File: src/rtl/crp16_scoreboard_register_file_if.sv
`default_nettype none
// ============================================================================
// Module      : crp16_scoreboard_register_file_if
// Description : Bundle of the CRP16 register-file read, write and scoreboard
//               signals. The decode/writeback side uses the master modport and
//               the register file uses the slave modport.
// Signals     : reg_a_select / reg_b_select  read addresses (master -> slave)
//               reg_a_val / reg_b_val        read data      (slave -> master)
//               reg_a_ready / reg_b_ready    operand valid  (slave -> master)
//               load_val / write_select / write   write port (master -> slave)
//               reserve / reserve_select     busy-mark port (master -> slave)
//               busy_vec                     busy bits      (slave -> master)
// Revision    : 1.0 - initial release
// ============================================================================
interface crp16_scoreboard_register_file_if #(
  parameter int DATA_WIDTH = 16,
  parameter int ADDR_WIDTH = 4
);
  localparam int NUM_REGS = 2 ** ADDR_WIDTH;

  logic [ADDR_WIDTH-1:0] reg_a_select;
  logic [ADDR_WIDTH-1:0] reg_b_select;
  logic [DATA_WIDTH-1:0] reg_a_val;
  logic [DATA_WIDTH-1:0] reg_b_val;
  logic                  reg_a_ready;
  logic                  reg_b_ready;
  logic [DATA_WIDTH-1:0] load_val;
  logic [ADDR_WIDTH-1:0] write_select;
  logic                  write;
  logic                  reserve;
  logic [ADDR_WIDTH-1:0] reserve_select;
  logic [NUM_REGS-1:0]   busy_vec;

  modport master (
    output reg_a_select, reg_b_select, load_val, write_select, write,
           reserve, reserve_select,
    input  reg_a_val, reg_b_val, reg_a_ready, reg_b_ready, busy_vec
  );

  modport slave (
    input  reg_a_select, reg_b_select, load_val, write_select, write,
           reserve, reserve_select,
    output reg_a_val, reg_b_val, reg_a_ready, reg_b_ready, busy_vec
  );
endinterface
`default_nettype wire

File: src/rtl/crp16_scoreboard_register_file.sv
`default_nettype none
// ============================================================================
// Module      : crp16_scoreboard_register_file
// Description : CRP16 general-purpose register file. Two combinational read
//               ports, one synchronous write port and a per-register busy
//               scoreboard. Decode reserves a destination at issue, writeback
//               writes it and releases the reservation. Optional write-to-read
//               bypass and optional hard-wired zero register.
// Ports       : clock   rising-edge clock
//               resetn  synchronous active-low reset
//               rf      register-file bundle (slave modport): read selects,
//                       read data/ready, write port, reserve port, busy_vec
// Parameters  : DATA_WIDTH register width, ADDR_WIDTH select width,
//               BYPASS 1 = forward same-cycle write data to reads,
//               ZERO_REG 1 = register 0 reads zero and ignores write/reserve
// Revision    : 1.0 - initial release
// ============================================================================
module crp16_scoreboard_register_file #(
  parameter int DATA_WIDTH = 16,
  parameter int ADDR_WIDTH = 4,
  parameter int BYPASS     = 1,
  parameter int ZERO_REG   = 1
) (
  input  wire logic                          clock,
  input  wire logic                          resetn,
  crp16_scoreboard_register_file_if.slave    rf
);

  localparam int NUM_REGS = 2 ** ADDR_WIDTH;
  localparam int NUM_PORTS = 2;

  // --------------------------------------------------------------------------
  // Storage and scoreboard
  // --------------------------------------------------------------------------
  logic [DATA_WIDTH-1:0] r_regs [NUM_REGS];
  logic [NUM_REGS-1:0]   r_busy;
  logic [NUM_REGS-1:0]   w_busy_next;

  // Register 0 is hard-wired only when ZERO_REG is set; the write and reserve
  // ports are gated here so the zero register's flops never change after reset.
  logic w_write_is_zero;
  logic w_reserve_is_zero;
  logic w_write_en;
  logic w_reserve_en;

  assign w_write_is_zero   = (ZERO_REG != 0) && (rf.write_select == '0);
  assign w_reserve_is_zero = (ZERO_REG != 0) && (rf.reserve_select == '0);
  assign w_write_en        = rf.write && !w_write_is_zero;
  assign w_reserve_en      = rf.reserve && !w_reserve_is_zero;

  // Release first, then mark: a retiring producer and a newly issued producer
  // on the same register leave it busy for the new producer.
  always_comb begin
    w_busy_next = r_busy;
    if (w_write_en) begin
      w_busy_next[rf.write_select] = 1'b0;
    end
    if (w_reserve_en) begin
      w_busy_next[rf.reserve_select] = 1'b1;
    end
  end

  always_ff @(posedge clock) begin
    if (!resetn) begin
      for (int i = 0; i < NUM_REGS; i++) begin
        r_regs[i] <= '0;
      end
      r_busy <= '0;
    end else begin
      if (w_write_en) begin
        r_regs[rf.write_select] <= rf.load_val;
      end
      r_busy <= w_busy_next;
    end
  end

  assign rf.busy_vec = r_busy;

  // --------------------------------------------------------------------------
  // Read ports (identical, independent, purely combinational)
  // --------------------------------------------------------------------------
  logic [ADDR_WIDTH-1:0] w_sel [NUM_PORTS];
  logic [DATA_WIDTH-1:0] w_val [NUM_PORTS];
  logic                  w_rdy [NUM_PORTS];

  assign w_sel[0] = rf.reg_a_select;
  assign w_sel[1] = rf.reg_b_select;

  for (genvar p = 0; p < NUM_PORTS; p++) begin : g_read_port
    logic w_is_zero;
    logic w_hit;

    assign w_is_zero = (ZERO_REG != 0) && (w_sel[p] == '0);
    // Forwarding makes the writeback result visible in its own cycle, so a
    // stalled consumer can issue alongside the retiring producer.
    assign w_hit     = (BYPASS != 0) && rf.write &&
                       (rf.write_select == w_sel[p]) && !w_is_zero;

    assign w_val[p] = w_is_zero ? '0          :
                      w_hit     ? rf.load_val :
                                  r_regs[w_sel[p]];
    assign w_rdy[p] = w_is_zero | w_hit | ~r_busy[w_sel[p]];
  end

  assign rf.reg_a_val   = w_val[0];
  assign rf.reg_a_ready = w_rdy[0];
  assign rf.reg_b_val   = w_val[1];
  assign rf.reg_b_ready = w_rdy[1];

endmodule
`default_nettype wire
File: src/flat_wrapper.sv
// flat-port wrapper written by rule: the top's interface ports become plain ports
module crp16_scoreboard_register_file_flat 
#(
  parameter int DATA_WIDTH = 16,
  parameter int ADDR_WIDTH = 4,
  parameter int BYPASS     = 1,
  parameter int ZERO_REG   = 1
)
  (clock, resetn, rf_reg_a_select, rf_reg_b_select, rf_load_val, rf_write_select, rf_write, rf_reserve, rf_reserve_select, rf_reg_a_val, rf_reg_b_val, rf_reg_a_ready, rf_reg_b_ready, rf_busy_vec);
  crp16_scoreboard_register_file_if #(.DATA_WIDTH(DATA_WIDTH), .ADDR_WIDTH(ADDR_WIDTH)) rf_i ();
  input  wire logic clock;
  input  wire logic resetn;
  input wire logic [$bits(rf_i.reg_a_select)-1:0] rf_reg_a_select;
  input wire logic [$bits(rf_i.reg_b_select)-1:0] rf_reg_b_select;
  input wire logic [$bits(rf_i.load_val)-1:0] rf_load_val;
  input wire logic [$bits(rf_i.write_select)-1:0] rf_write_select;
  input wire logic [$bits(rf_i.write)-1:0] rf_write;
  input wire logic [$bits(rf_i.reserve)-1:0] rf_reserve;
  input wire logic [$bits(rf_i.reserve_select)-1:0] rf_reserve_select;
  output wire logic [$bits(rf_i.reg_a_val)-1:0] rf_reg_a_val;
  output wire logic [$bits(rf_i.reg_b_val)-1:0] rf_reg_b_val;
  output wire logic [$bits(rf_i.reg_a_ready)-1:0] rf_reg_a_ready;
  output wire logic [$bits(rf_i.reg_b_ready)-1:0] rf_reg_b_ready;
  output wire logic [$bits(rf_i.busy_vec)-1:0] rf_busy_vec;
  assign rf_i.reg_a_select = rf_reg_a_select;
  assign rf_i.reg_b_select = rf_reg_b_select;
  assign rf_i.load_val = rf_load_val;
  assign rf_i.write_select = rf_write_select;
  assign rf_i.write = rf_write;
  assign rf_i.reserve = rf_reserve;
  assign rf_i.reserve_select = rf_reserve_select;
  assign rf_reg_a_val = rf_i.reg_a_val;
  assign rf_reg_b_val = rf_i.reg_b_val;
  assign rf_reg_a_ready = rf_i.reg_a_ready;
  assign rf_reg_b_ready = rf_i.reg_b_ready;
  assign rf_busy_vec = rf_i.busy_vec;
  crp16_scoreboard_register_file #(.DATA_WIDTH(DATA_WIDTH), .ADDR_WIDTH(ADDR_WIDTH), .BYPASS(BYPASS), .ZERO_REG(ZERO_REG)) u_core (.clock(clock), .resetn(resetn), .rf(rf_i));
endmodule
File: config.mk
export PLATFORM = ihp-sg13g2
export DESIGN_NAME = crp16_scoreboard_register_file_flat
export DESIGN_NICKNAME = d
export VERILOG_FILES = /design/src/rtl/crp16_scoreboard_register_file_if.sv /design/src/rtl/crp16_scoreboard_register_file.sv /design/src/flat_wrapper.sv
export SDC_FILE = /design/constraint.sdc
export NUM_CORES = 1
export LEC_CHECK = 0
export ABC_AREA = 1
export ABC_CLOCK_PERIOD_IN_PS = 1750
export BUFFER_PORTS_ARGS = -buffer_cell sg13g2_buf_2
export CELL_PAD_IN_SITES_DETAIL_PLACEMENT = 0
export CELL_PAD_IN_SITES_GLOBAL_PLACEMENT = 2
export CORE_MARGIN = 22
export CORE_UTILIZATION = 43
export CTS_BUF_LIST = sg13g2_buf_4 sg13g2_buf_8
export DETAILED_ROUTE_END_ITERATION = 8
export GPL_TIMING_DRIVEN = 0
export PLACE_DENSITY = 0.89
export SYNTH_ARGS = -nofsm -noshare
export SYNTH_HDL_FRONTEND = slang
export SYNTH_SLANG_ARGS = --single-unit
export TNS_END_PERCENT = 100
File: constraint.sdc
create_clock -name clock -period 1.75 [get_ports clock]
set_clock_uncertainty 0.1 [all_clocks]
set_input_delay 0 -clock clock [delete_from_list [all_inputs] [get_ports clock]]
set_output_delay 0 -clock clock [all_outputs]
set_load 0.005 [all_outputs]
==> run metrics, run 1 <==
status complete, no violations; top cells by area, synth dfrbpq_1 (41%), nand2_1 (15%), o21ai_1 (11%); drt wl/cell 38.7 um; I/O pins 86; Netlist cell types 29; worst-path cell chain buf_8 -> nor2_2 -> buf_2 -> buf_2 -> buf_4 -> buf_2 -> a22oi_1 -> a21oi_1 -> nor2_1 -> nor2_1 -> buf_2; first-pass GRT wire length 152 mm; crit-path max cell delay 0.25 ns; Core ar. about 0.07 mm2; Worst EP arrival 1.61 ns; final setup violation count 0; Final Cycle Share 97.6%; simple-gate share of the synthesized area between 20 and 30%; Die ar. 0.0959 mm2; DRT antenna net count 0; via count 17650; Post-Synthesis Mean Instance Area 12.9 um2; Layout Cells excl Fill 2882; # rows 70; vias in the first global route 17189; FMAX 0.585 GHz; CTS tree done; post-synthesis cell count 2357; hold depth 5; largest net degree at the start of global routing 9; critical-path maximum fanout 8; Worst Tran Pin Value just over 0.5 ns; sequential share of the synthesized area 41.2%; GP Congestion 0.531; Slew HR 79.7%; die width just over 300 um; Initial Utilization between 40% and 50%; n_diodes 0; fin crit period about 1.7 ns; RSZ-0062 raised after global routing no; Nets 2919; WP depth 11; most frequent CP cell buf_2; leak pwr 2310 nW; Startpoint Class input port; drt via density 6.12; clk sink count 255; Inst Count DP ~2800; PwrDens 368 mW/mm2; Well Taps 0; cts bufs inserted between 40 and 50; Die Y 310 um; worst vdd ir 13200 uV; Critical-path top delay cell buf_2; clock latency on the worst-skew pair ~0.30 ns; max cap viols 0; Final Hold Vio Count 0; Root Driver buf_8; number of synthesis warnings 1; DRC Markers 0; clk slew on worst S/H paths 0.03 ns; area leader, netlist dfrbpq_1; mux share of post-synthesis cell area 0%; final worst setup slack about 0.041 ns; CP Capture Type primary output; IO Port Bufs 52; pins over their fanout limit 0; htree depth 3; Register-to-Register Path Depth 2; GRT Resource Usage Total about 15%; compound-cell area share of the yosys netlist 15.8%; flop2flop setup slack 1.08 ns; Place WS -0.472 ns; top-area cell type share of the netlist area between 40% and 50%; initial antenna violation count 1; Tot Pwr 13.0 mW; HPWL Detailed 90.2 mm; Buf/Inv on CP 6; Area Growth Syn to Fin 16.6%; final wirelength about 110 mm; hold crit path type in -> reg; router iterations before antenna repair 5; Worst Path Class, Setup in -> out; Post-CTS Setup Bufs 0; Worst Path Required 1.65 ns; Slew Viols, Final 0; Synth Register Bits 255; Final Util 50.4%; post-synthesis xor/xnor area fraction 0.287%; largest family of logic cells by synthesized area simple AND/OR/NAND/NOR gates; cell area after synthesis around 0.030 mm2; grt total ovfl 0; Top delay family on crit path buffers and inverters; Clock Tree Buf Depth 3; initial DRC count 1536; fraction of layout cells with a size suffix above 1 between 10% and 20%
synthesized netlist by cell type:
| library cell | number |
|---|---|
| inv_1 | 262 |
| nand2b_1 | 1 |
| nor3_2 | 5 |
| nand4_1 | 4 |
| inv_4 | 5 |
| buf_16 | 4 |
| nand2_1 | 617 |
| buf_2 | 59 |
| nor2b_1 | 5 |
| nand2_2 | 30 |
| xnor2_1 | 1 |
| dfrbpq_1 | 255 |
| nor2_2 | 23 |
| buf_4 | 53 |
| tielo | 1 |
| a21oi_1 | 120 |
| inv_8 | 2 |
| nor2_1 | 194 |
| nand2b_2 | 1 |
| buf_8 | 41 |
| buf_1 | 55 |
| nor2b_2 | 16 |
| inv_2 | 6 |
| xor2_1 | 5 |
| nor3_1 | 28 |
| nand3_1 | 158 |
| o21ai_1 | 384 |
| a22oi_1 | 21 |
| tiehi | 1 |
cell type report:
class | count | area [um2]
inverters | 275 | 1560
clock buffers | 41 | 967
multi-input cells | 1613 | 13500
flip-flops and latches | 255 | 12500
repair buffers | 229 | 2190
tie cells | 256 | 1860
clock inverters | 1 | 5.44
fillers | 4387 | 34800
plain buffers | 212 | 2850
metrics by stage:
stage                     hold WS (ns)  TNS, ns  instance area (um2)
after floorplan                0.00521        0                32200
after global placement          0.0983        0                32700
after detailed placement         0.102    -8.08                33700
after CTS                       0.0371        0                35300
after global routing            0.0554        0                35400
final                           0.0756        0                35400
worst min-delay path, cell delays in order:
cell and delay [ns]:
buf_2 0.06, buf_1 0.18, inv_4 0.07, buf_4 0.11
a21oi_1 0.03
final timing paths:
kind | start | to
setup / recovery | rf_reg_b_select[0] | rf_reg_b_val[5]
hold / removal | resetn | u_core.rf.busy_vec[15]
setup reg to reg | u_core.rf.busy_vec[2] | u_core.rf.busy_vec[2]
hold reg to reg | u_core.r_regs[12][14] | u_core.r_regs[12][14]
timing repair:
| item | in CTS | in global routing |
|---|---|---|
| gates cloned | 0 | 0 |
| hold endpoints to repair | 119 | 0 |
| pin swaps | 0 | 1 |
| gates resized for setup | 42 | 21 |
| hold buffers | 32 | 0 |
| setup endpoints to repair | 33 | 24 |
layer usage:
layer   part of all wire, %  track usage, %  wire length [um]
Metal2                   43            32.5             47900
Metal5                 0.26               0               290
Metal4                  6.9           0.632              7740
Metal3                   50            26.9             55500
cells in the final DEF (no fill, tap or decap), types with 21 or more instances in the layout:
cell type / Yosys / layout
nand2_1: 617 / 615
nor2_2: 23 / 28
tiehi: 1 / 255
buf_1: 55 / 158
inv_1: 262 / 263
nor2_1: 194 / 189
dfrbpq_1: 255 / 255
dlygate4sd3_1: 0 / 32
nand2_2: 30 / 32
buf_4: 53 / 62
nor3_1: 28 / 28
a22oi_1: 21 / 21
a21oi_1: 120 / 117
o21ai_1: 384 / 384
buf_8: 41 / 83
buf_2: 59 / 143
nand3_1: 158 / 158
sequential cells by signal, indices dropped and copies added, names as in the netlist:
name,cells
u_core.r_regs,240
u_core.rf.busy_vec,15
logic make-up after synthesis:
logic type / after synthesis
flip-flops: 255
AND/OR/NAND/NOR: 1082
XOR/XNOR: 6
AO/OA/AOI/OAI: 525
buffers and inverters: 487
other: 2
report_power, final:
group / switching, mW / internal, mW
combinational: 1.12 / 0.508
clock: 1.67 / 1.74
sequential: 0.0307 / 7.97
total: 2.82 / 10.2
No activity file was read; power rests on OpenSTA's default activity.
==> run 2, diff against run 1 <==
--- a/config.mk
+++ b/config.mk
@@ -11,11 +11,11 @@
 export CELL_PAD_IN_SITES_DETAIL_PLACEMENT = 0
 export CELL_PAD_IN_SITES_GLOBAL_PLACEMENT = 2
 export CORE_MARGIN = 22
-export CORE_UTILIZATION = 43
+export CORE_UTILIZATION = 35
 export CTS_BUF_LIST = sg13g2_buf_4 sg13g2_buf_8
 export DETAILED_ROUTE_END_ITERATION = 8
 export GPL_TIMING_DRIVEN = 0
-export PLACE_DENSITY = 0.89
+export PLACE_DENSITY = 0.74
 export SYNTH_ARGS = -nofsm -noshare
 export SYNTH_HDL_FRONTEND = slang
 export SYNTH_SLANG_ARGS = --single-unit
==> run metrics, run 2 (same netlist as run 1, synthesis figures left out) <==
status complete, no violations (unchanged); clk sink count 255 (unchanged); grt total ovfl 0 (unchanged); Root Driver buf_8 (unchanged); GP Congestion 0.521 (was 0.531); reg-to-reg endpoint u_core.rf.busy_vec[11] (was u_core.rf.busy_vec[2]); clk slew on worst S/H paths 0.03 ns (about the same); leak pwr 3250 nW (was 2310 nW); max reg flops 240 (unchanged); r2r startpoint u_core.rf.busy_vec[11] (was u_core.rf.busy_vec[2]); DRT antenna net count 0 (unchanged); hold depth 5 (unchanged); Area Growth Syn to Fin 17.0% (was 16.6%); router iterations before antenna repair 5 (unchanged); Nets 2919 (unchanged); hold crit path type in -> reg (unchanged); Metal3 routed WL 60.4 mm (was 55.5 mm); max cap viols 0 (unchanged); first-pass GRT wire length 160 mm (was 152 mm); Final Hold Vio Count 0 (unchanged); Final Util 41.5% (was 50.4%); die width 338 um (was 310 um); Die ar. 0.115 mm2 (was 0.0959 mm2); Finished Cell Area 0.0355 mm2 (was 0.0354 mm2); Worst Tran Pin Value 0.502 ns (was 0.508 ns); Core ar. 0.0856 mm2 (was 0.0702 mm2); routed length on Metal4 6.01 mm (was 7.74 mm); clock latency on the worst-skew pair 0.31 ns (was 0.30 ns); most common cell after layout, fill and taps aside nand2_1 (unchanged); Startpoint Class input port (unchanged); # rows 77 (was 70); IO Port Bufs 52 (unchanged); Well Taps 0 (unchanged); CTS tree done (unchanged); fraction of layout cells with a size suffix above 1 14.2% (was 13.5%); Register-to-Register Path Depth 2 (unchanged); Post-CTS Setup Bufs 0 (unchanged); critical-path maximum fanout 8 (unchanged); RSZ-0062 raised after global routing no (unchanged); final setup violation count 0 (unchanged); Die Y 338 um (was 310 um); max layer used Metal5 (unchanged); Worst Path Required 1.83 ns (was 1.65 ns); largest net degree at the start of global routing 9 (unchanged); vias in the first global route 17130 (was 17189); n_diodes 0 (unchanged); Worst Hold Path EP u_core.rf.busy_vec[15] (unchanged); min-delay src resetn (unchanged); Worst Path Class, Setup in -> reg (was in -> out); FMAX 0.593 GHz (was 0.585 GHz); pins over their fanout limit 0 (unchanged); Metal2 wire length 52.8 mm (was 47.9 mm); CP Capture Type flop (was primary output); Initial Utilization 35.4% (was 43.2%); WHS 0.0743 ns (was 0.0756 ns); via count 17350 (was 17650); final wirelength 119 mm (was 111 mm); Worst EP arrival 1.76 ns (was 1.61 ns); Most flops, register u_core.r_regs (unchanged); drt via density 6.02 (was 6.12); DP Area 0.0337 mm2 (unchanged); flop2flop setup slack 1.10 ns (was 1.08 ns); PwrDens 370 mW/mm2 (was 368 mW/mm2); DRC Markers 0 (unchanged); worst vdd ir 18900 uV (was 13200 uV); initial antenna violation count 0 (was 1); I/O pins 86 (unchanged); drt wl/cell 41.4 um (was 38.7 um); HPWL Detailed 97.4 mm (was 90.2 mm); Slew HR 80.0% (was 79.7%); cts bufs inserted 41 (unchanged); GRT Resource Usage Total 13.3% (was 14.9%); initial DRC count 1309 (was 1536); fin crit period 1.69 ns (was 1.71 ns); Clock Tree Buf Depth 3 (unchanged); Final Cycle Share 96.4% (was 97.6%); Slew Viols, Final 0 (unchanged); commonest non-fill, non-tap cells in the layout nand2_1 (615), o21ai_1 (384), inv_1 (263), dfrbpq_1 (255), tiehi (255) (unchanged); htree depth 3 (unchanged)
[run 2: worst max path at each step]
stage                       startpoint                  end  slack [ns]
finish                        rf_write  u_core.r_regs[4][9]        0.06
global route        rf_reg_b_select[0]     rf_reg_b_val[15]       0.008
CTS                 rf_reg_b_select[2]      rf_reg_b_val[7]       0.001
detailed placement  rf_reg_b_select[1]     rf_reg_b_val[10]       -0.48
global placement    rf_reg_b_select[1]     rf_reg_b_val[10]        0.21
floorplan           rf_reg_a_select[1]     rf_reg_a_val[10]        0.83
[run 2: per-layer routing]
metal | vias up | GRT usage, %
Metal3 | 614 | 24.5
Metal2 | 8260 | 28.5
Metal1 | 8456 | -
Metal4 | 20 | 0.762
Metal5 | - | 0
[run 2: what timing repair did]
item / in CTS / in global routing
pin swaps: 0 / 2
resized for setup: 51 / 39
endpoints found under the hold margin: 128 / 0
hold buffers: 32 / 0
setup endpoints to repair: 34 / 35
[run 2: layout make-up]
type	instances	area, um2
buffer	212	2860
clock buffer	41	967
clock inverter	1	5.44
fill	5643	50100
inverter	275	1560
multi-input combinational	1613	13500
sequential	255	12500
tie	256	1860
timing repair buffer	229	2230
[run 2: worst max-delay path: stages]
cell and delay (ns):
dlygate4sd3_1 0.35, buf_2 0.10, inv_2 0.06, nor3_2 0.19, nand2_1 0.14, nand2_1 0.05, buf_2 0.21, buf_4 0.18
buf_1 0.36, o21ai_1 0.11
[run 2: power breakdown]
group | internal (mW) | total, mW | switching (mW)
combinational | 0.516 | 1.67 | 1.16
clock | 1.74 | 3.46 | 1.72
sequential | 7.97 | 8.00 | 0.0309
total | 10.2 | 13.1 | 2.91
[run 2: through the flow]
step	setup TNS, ns	setup slack (ns)	power, mW	cells
6_report	0	0.0627	13.1	2882
5_1_grt	0	0.00791	13.5	2882
4_1_cts	0	0.00143	13.1	2882
3_5_place_dp	-9.03	-0.481	9.66	2808
3_3_place_gp	0	0.209	9.51	2663
2_1_floorplan	0	0.825	8.92	2611
==> run 3, diff against run 2 <==
--- a/config.mk
+++ b/config.mk
@@ -5,7 +5,6 @@
 export SDC_FILE = /design/constraint.sdc
 export NUM_CORES = 1
 export LEC_CHECK = 0
-export ABC_AREA = 1
 export ABC_CLOCK_PERIOD_IN_PS = 1750
 export BUFFER_PORTS_ARGS = -buffer_cell sg13g2_buf_2
 export CELL_PAD_IN_SITES_DETAIL_PLACEMENT = 0
@@ -14,8 +13,9 @@
 export CORE_UTILIZATION = 35
 export CTS_BUF_LIST = sg13g2_buf_4 sg13g2_buf_8
 export DETAILED_ROUTE_END_ITERATION = 8
+export GPL_ROUTABILITY_DRIVEN = 0
 export GPL_TIMING_DRIVEN = 0
-export PLACE_DENSITY = 0.74
+export PLACE_DENSITY = 0.67
 export SYNTH_ARGS = -nofsm -noshare
 export SYNTH_HDL_FRONTEND = slang
 export SYNTH_SLANG_ARGS = --single-unit
==> run metrics, run 3 <==
multi-input logic area 0.0107 mm2 (was 0.0135 mm2); Tot Pwr 13.2 mW (was 13.1 mW); final wirelength 90.0 mm (was 119 mm); Die ar. 0.103 mm2 (was 0.115 mm2); CTS tree done (unchanged); HPWL Detailed 70.3 mm (was 97.4 mm); PwrDens 414 mW/mm2 (was 370 mW/mm2); worst-path cell chain buf_2 -> buf_8 -> buf_2 -> buf_1 -> buf_1 -> a22oi_1 -> inv_1 -> mux4_1 -> mux2_1 -> buf_2 (was dlygate4sd3_1 -> buf_2 -> inv_2 -> nor3_2 -> nand2_1 -> nand2_1 -> buf_2 -> buf_4 -> buf_1 -> o21ai_1); sequential share of the synthesized area 46.5% (was 41.2%); largest net degree at the start of global routing 9 (unchanged); DRC Markers 0 (unchanged); Die Y 321 um (was 338 um); Initial Utilization 35.2% (was 35.4%); sequential standard cell area 0.0125 mm2 (unchanged); DRT antenna net count 0 (unchanged); Slew HR 83.9% (was 80.0%); RSZ-0062 raised after global routing yes (was no); initial antenna violation count 0 (unchanged); area leader, netlist dfrbpq_1 (unchanged); Startpoint Class input port (unchanged); max cap viols 0 (unchanged); cts bufs inserted 42 (was 41); Most flops, register u_core.r_regs (unchanged); CP Capture Type primary output (was flop); Top delay family on crit path buffers and inverters (unchanged); Buf/Inv on CP 7 (was 6); most common cell after layout, fill and taps aside a22oi_1 (was nand2_1); clock latency on the worst-skew pair 0.31 ns (about the same); # rows 73 (was 77); FMAX 0.592 GHz (was 0.593 GHz); drt wl/cell 48.4 um (was 41.4 um); Post-Synthesis Mean Instance Area 19.8 um2 (was 12.9 um2); number of synthesis warnings 1 (unchanged); Worst Tran Pin Value 0.404 ns (was 0.502 ns); Post-synth top cells a22oi_1 (275), inv_1 (263), dfrbpq_1 (255) (was nand2_1 (617), o21ai_1 (384), inv_1 (262)); vias in the first global route 12502 (was 17130); WHS 0.0319 ns (was 0.0743 ns); critical-path maximum fanout 8 (unchanged); fin crit period 1.69 ns (about the same); clk sink count 255 (unchanged); Main synth FF type dfrbpq_1 (unchanged); grt total ovfl 0 (unchanged); GRT Resource Usage Total 11.3% (was 13.3%); Final Util 41.8% (was 41.5%); fillcell total 4727 (was 5643); Core ar. 0.0764 mm2 (was 0.0856 mm2); post-synthesis cell count 1359 (was 2357); status complete, no violations (unchanged); pins over their fanout limit 0 (unchanged); worst vdd ir 9150 uV (was 18900 uV); router iterations before antenna repair 5 (unchanged); Layout Cells excl Fill 1860 (was 2882); most frequent CP cell buf_2; max reg flops 240 (unchanged); leak pwr 2940 nW (was 3250 nW); Worst Path Required 1.65 ns (was 1.83 ns); fraction of layout cells with a size suffix above 1 17.2% (was 14.2%); cell area after synthesis 0.0269 mm2 (was 0.0304 mm2); final setup violation count 0 (unchanged); Critical-path top delay cell buf_1 (unchanged); final worst setup slack 0.0618 ns (was 0.0627 ns); initial DRC count 998 (was 1309); htree depth 3 (unchanged); top-area cell type share of the netlist area 46.5% (was 41.2%); crit-path max cell delay 0.36 ns (about the same); Place WS -0.781 ns (was -0.481 ns); Synth Register Bits 255 (unchanged); Root Driver buf_8 (unchanged); die width 321 um (was 338 um); Slew Viols, Final 0 (unchanged); Nets 1887 (was 2919); first-pass GRT wire length 121 mm (was 160 mm); Inst Count DP 1771 (was 2808); Netlist cell types 37 (was 29); commonest non-fill, non-tap cells in the layout a22oi_1 (275), inv_1 (266), dfrbpq_1 (255), tiehi (255), buf_2 (116) (was nand2_1 (615), o21ai_1 (384), inv_1 (263), dfrbpq_1 (255), tiehi (255)); count leader, synth a22oi_1 (was nand2_1); Worst Path Class, Setup in -> out (was in -> reg); IO Port Bufs 56 (was 52); via count 12571 (was 17350); hold crit path type in -> reg (unchanged); Well Taps 0 (unchanged); n_diodes 0 (unchanged); Worst EP arrival 1.59 ns (was 1.76 ns); clk slew on worst S/H paths 0.03 ns (about the same); Clock Tree Buf Depth 3 (unchanged); Final Hold Vio Count 0 (unchanged); drt via density 6.76 (was 6.02); I/O pins 86 (unchanged); Final Cycle Share 96.5% (was 96.4%); Area Growth Syn to Fin 18.9% (was 17.0%); top cells by area, synth dfrbpq_1 (46%), mux4_1 (15%), a22oi_1 (11%) (was dfrbpq_1 (41%), nand2_1 (15%), o21ai_1 (11%))
run 3: changes by cell type after synthesis, moves of 29 or more:
cell / previous run / this run
nor2_1: 194 / 19
buf_1: 55 / 21
nand2_1: 617 / 42
mux4_1: 0 / 108
a221oi_1: 0 / 29
mux2_1: 0 / 43
nand3_1: 158 / 3
a21oi_1: 120 / 34
o21ai_1: 384 / 24
a22oi_1: 21 / 275
run 3: cell type report:
type                            count  area share, %
Timing Repair Buffer              194           6.32
Tie cell                          256           5.81
Inverter                          265           4.54
Clock buffer                       49           3.62
Buffer                            137           7.05
Multi-Input combinational cell    700           33.5
Sequential cell                   255           39.1
Clock inverter                      4          0.108
run 3: power by group:
part	internal (mW)	switching, mW
registers	7.97	0.0439
clock network	2.08	1.71
logic	0.645	0.773
total	10.7	2.53
run 3: final timing paths:
| path | to | slack [ns] | start | depth (start not counted) |
|---|---|---|---|---|
| worst max-delay path | rf_reg_a_val[2] | 0.06 | rf_reg_a_select[2] | 10 |
| worst min-delay path | u_core.rf.busy_vec[14] | 0.03 | resetn | 6 |
| worst max register to register | u_core.rf.busy_vec[7] | 0.75 | u_core.rf.busy_vec[7] | 3 |
| worst min register to register | u_core.r_regs[8][1] | 0.23 | u_core.r_regs[8][1] | 2 |
run 3: cells by family (layout without fill, tap and decap cells):
kind of cell | after synthesis | in the layout | share of synthesized area [%]
buf+inv | 402 | 649 | 13.8
compound gates | 380 | 380 | 15.6
flops | 255 | 255 | 46.5
simple gates | 161 | 161 | 5.44
mux | 151 | 151 | 18.2
xor+xnor | 8 | 8 | 0.432
other cells | 2 | 256 | 0.0540
run 3: repair_timing:
action                     4_1_cts  5_1_grt
hold endpoints to repair       163        0
setup endpoints to repair       34       25
setup buffers                    0        2
pin swaps                        0        2
gates cloned                     0        0
hold buffers                    34        0
gates resized for setup         46       23
run 3: per-layer routing:
| layer | GRT usage (%) | wire (um) | vias to the layer above |
|---|---|---|---|
| Metal4 | 0.505 | 4630 | 12 |
| Metal1 | - | - | 5933 |
| Metal5 | 0.0597 | 264 | - |
| Metal2 | 27.9 | 45800 | 6122 |
| Metal3 | 17.7 | 39300 | 504 |
run 3: through the flow:
step	setup TNS (ns)	cell area [um2]
finish	0	32000
detailed placement	-18.00	30000
CTS	0	31900
floorplan	0	28700
global route	-0.0313	32000
global placement	0	29200
run 3: worst register-to-register path: stages, from the launching register on:
cell and delay (ns):
dfrbpq_1 0.26, nand2_1 0.09, o21ai_1 0.05, dlygate4sd3_1 0.38
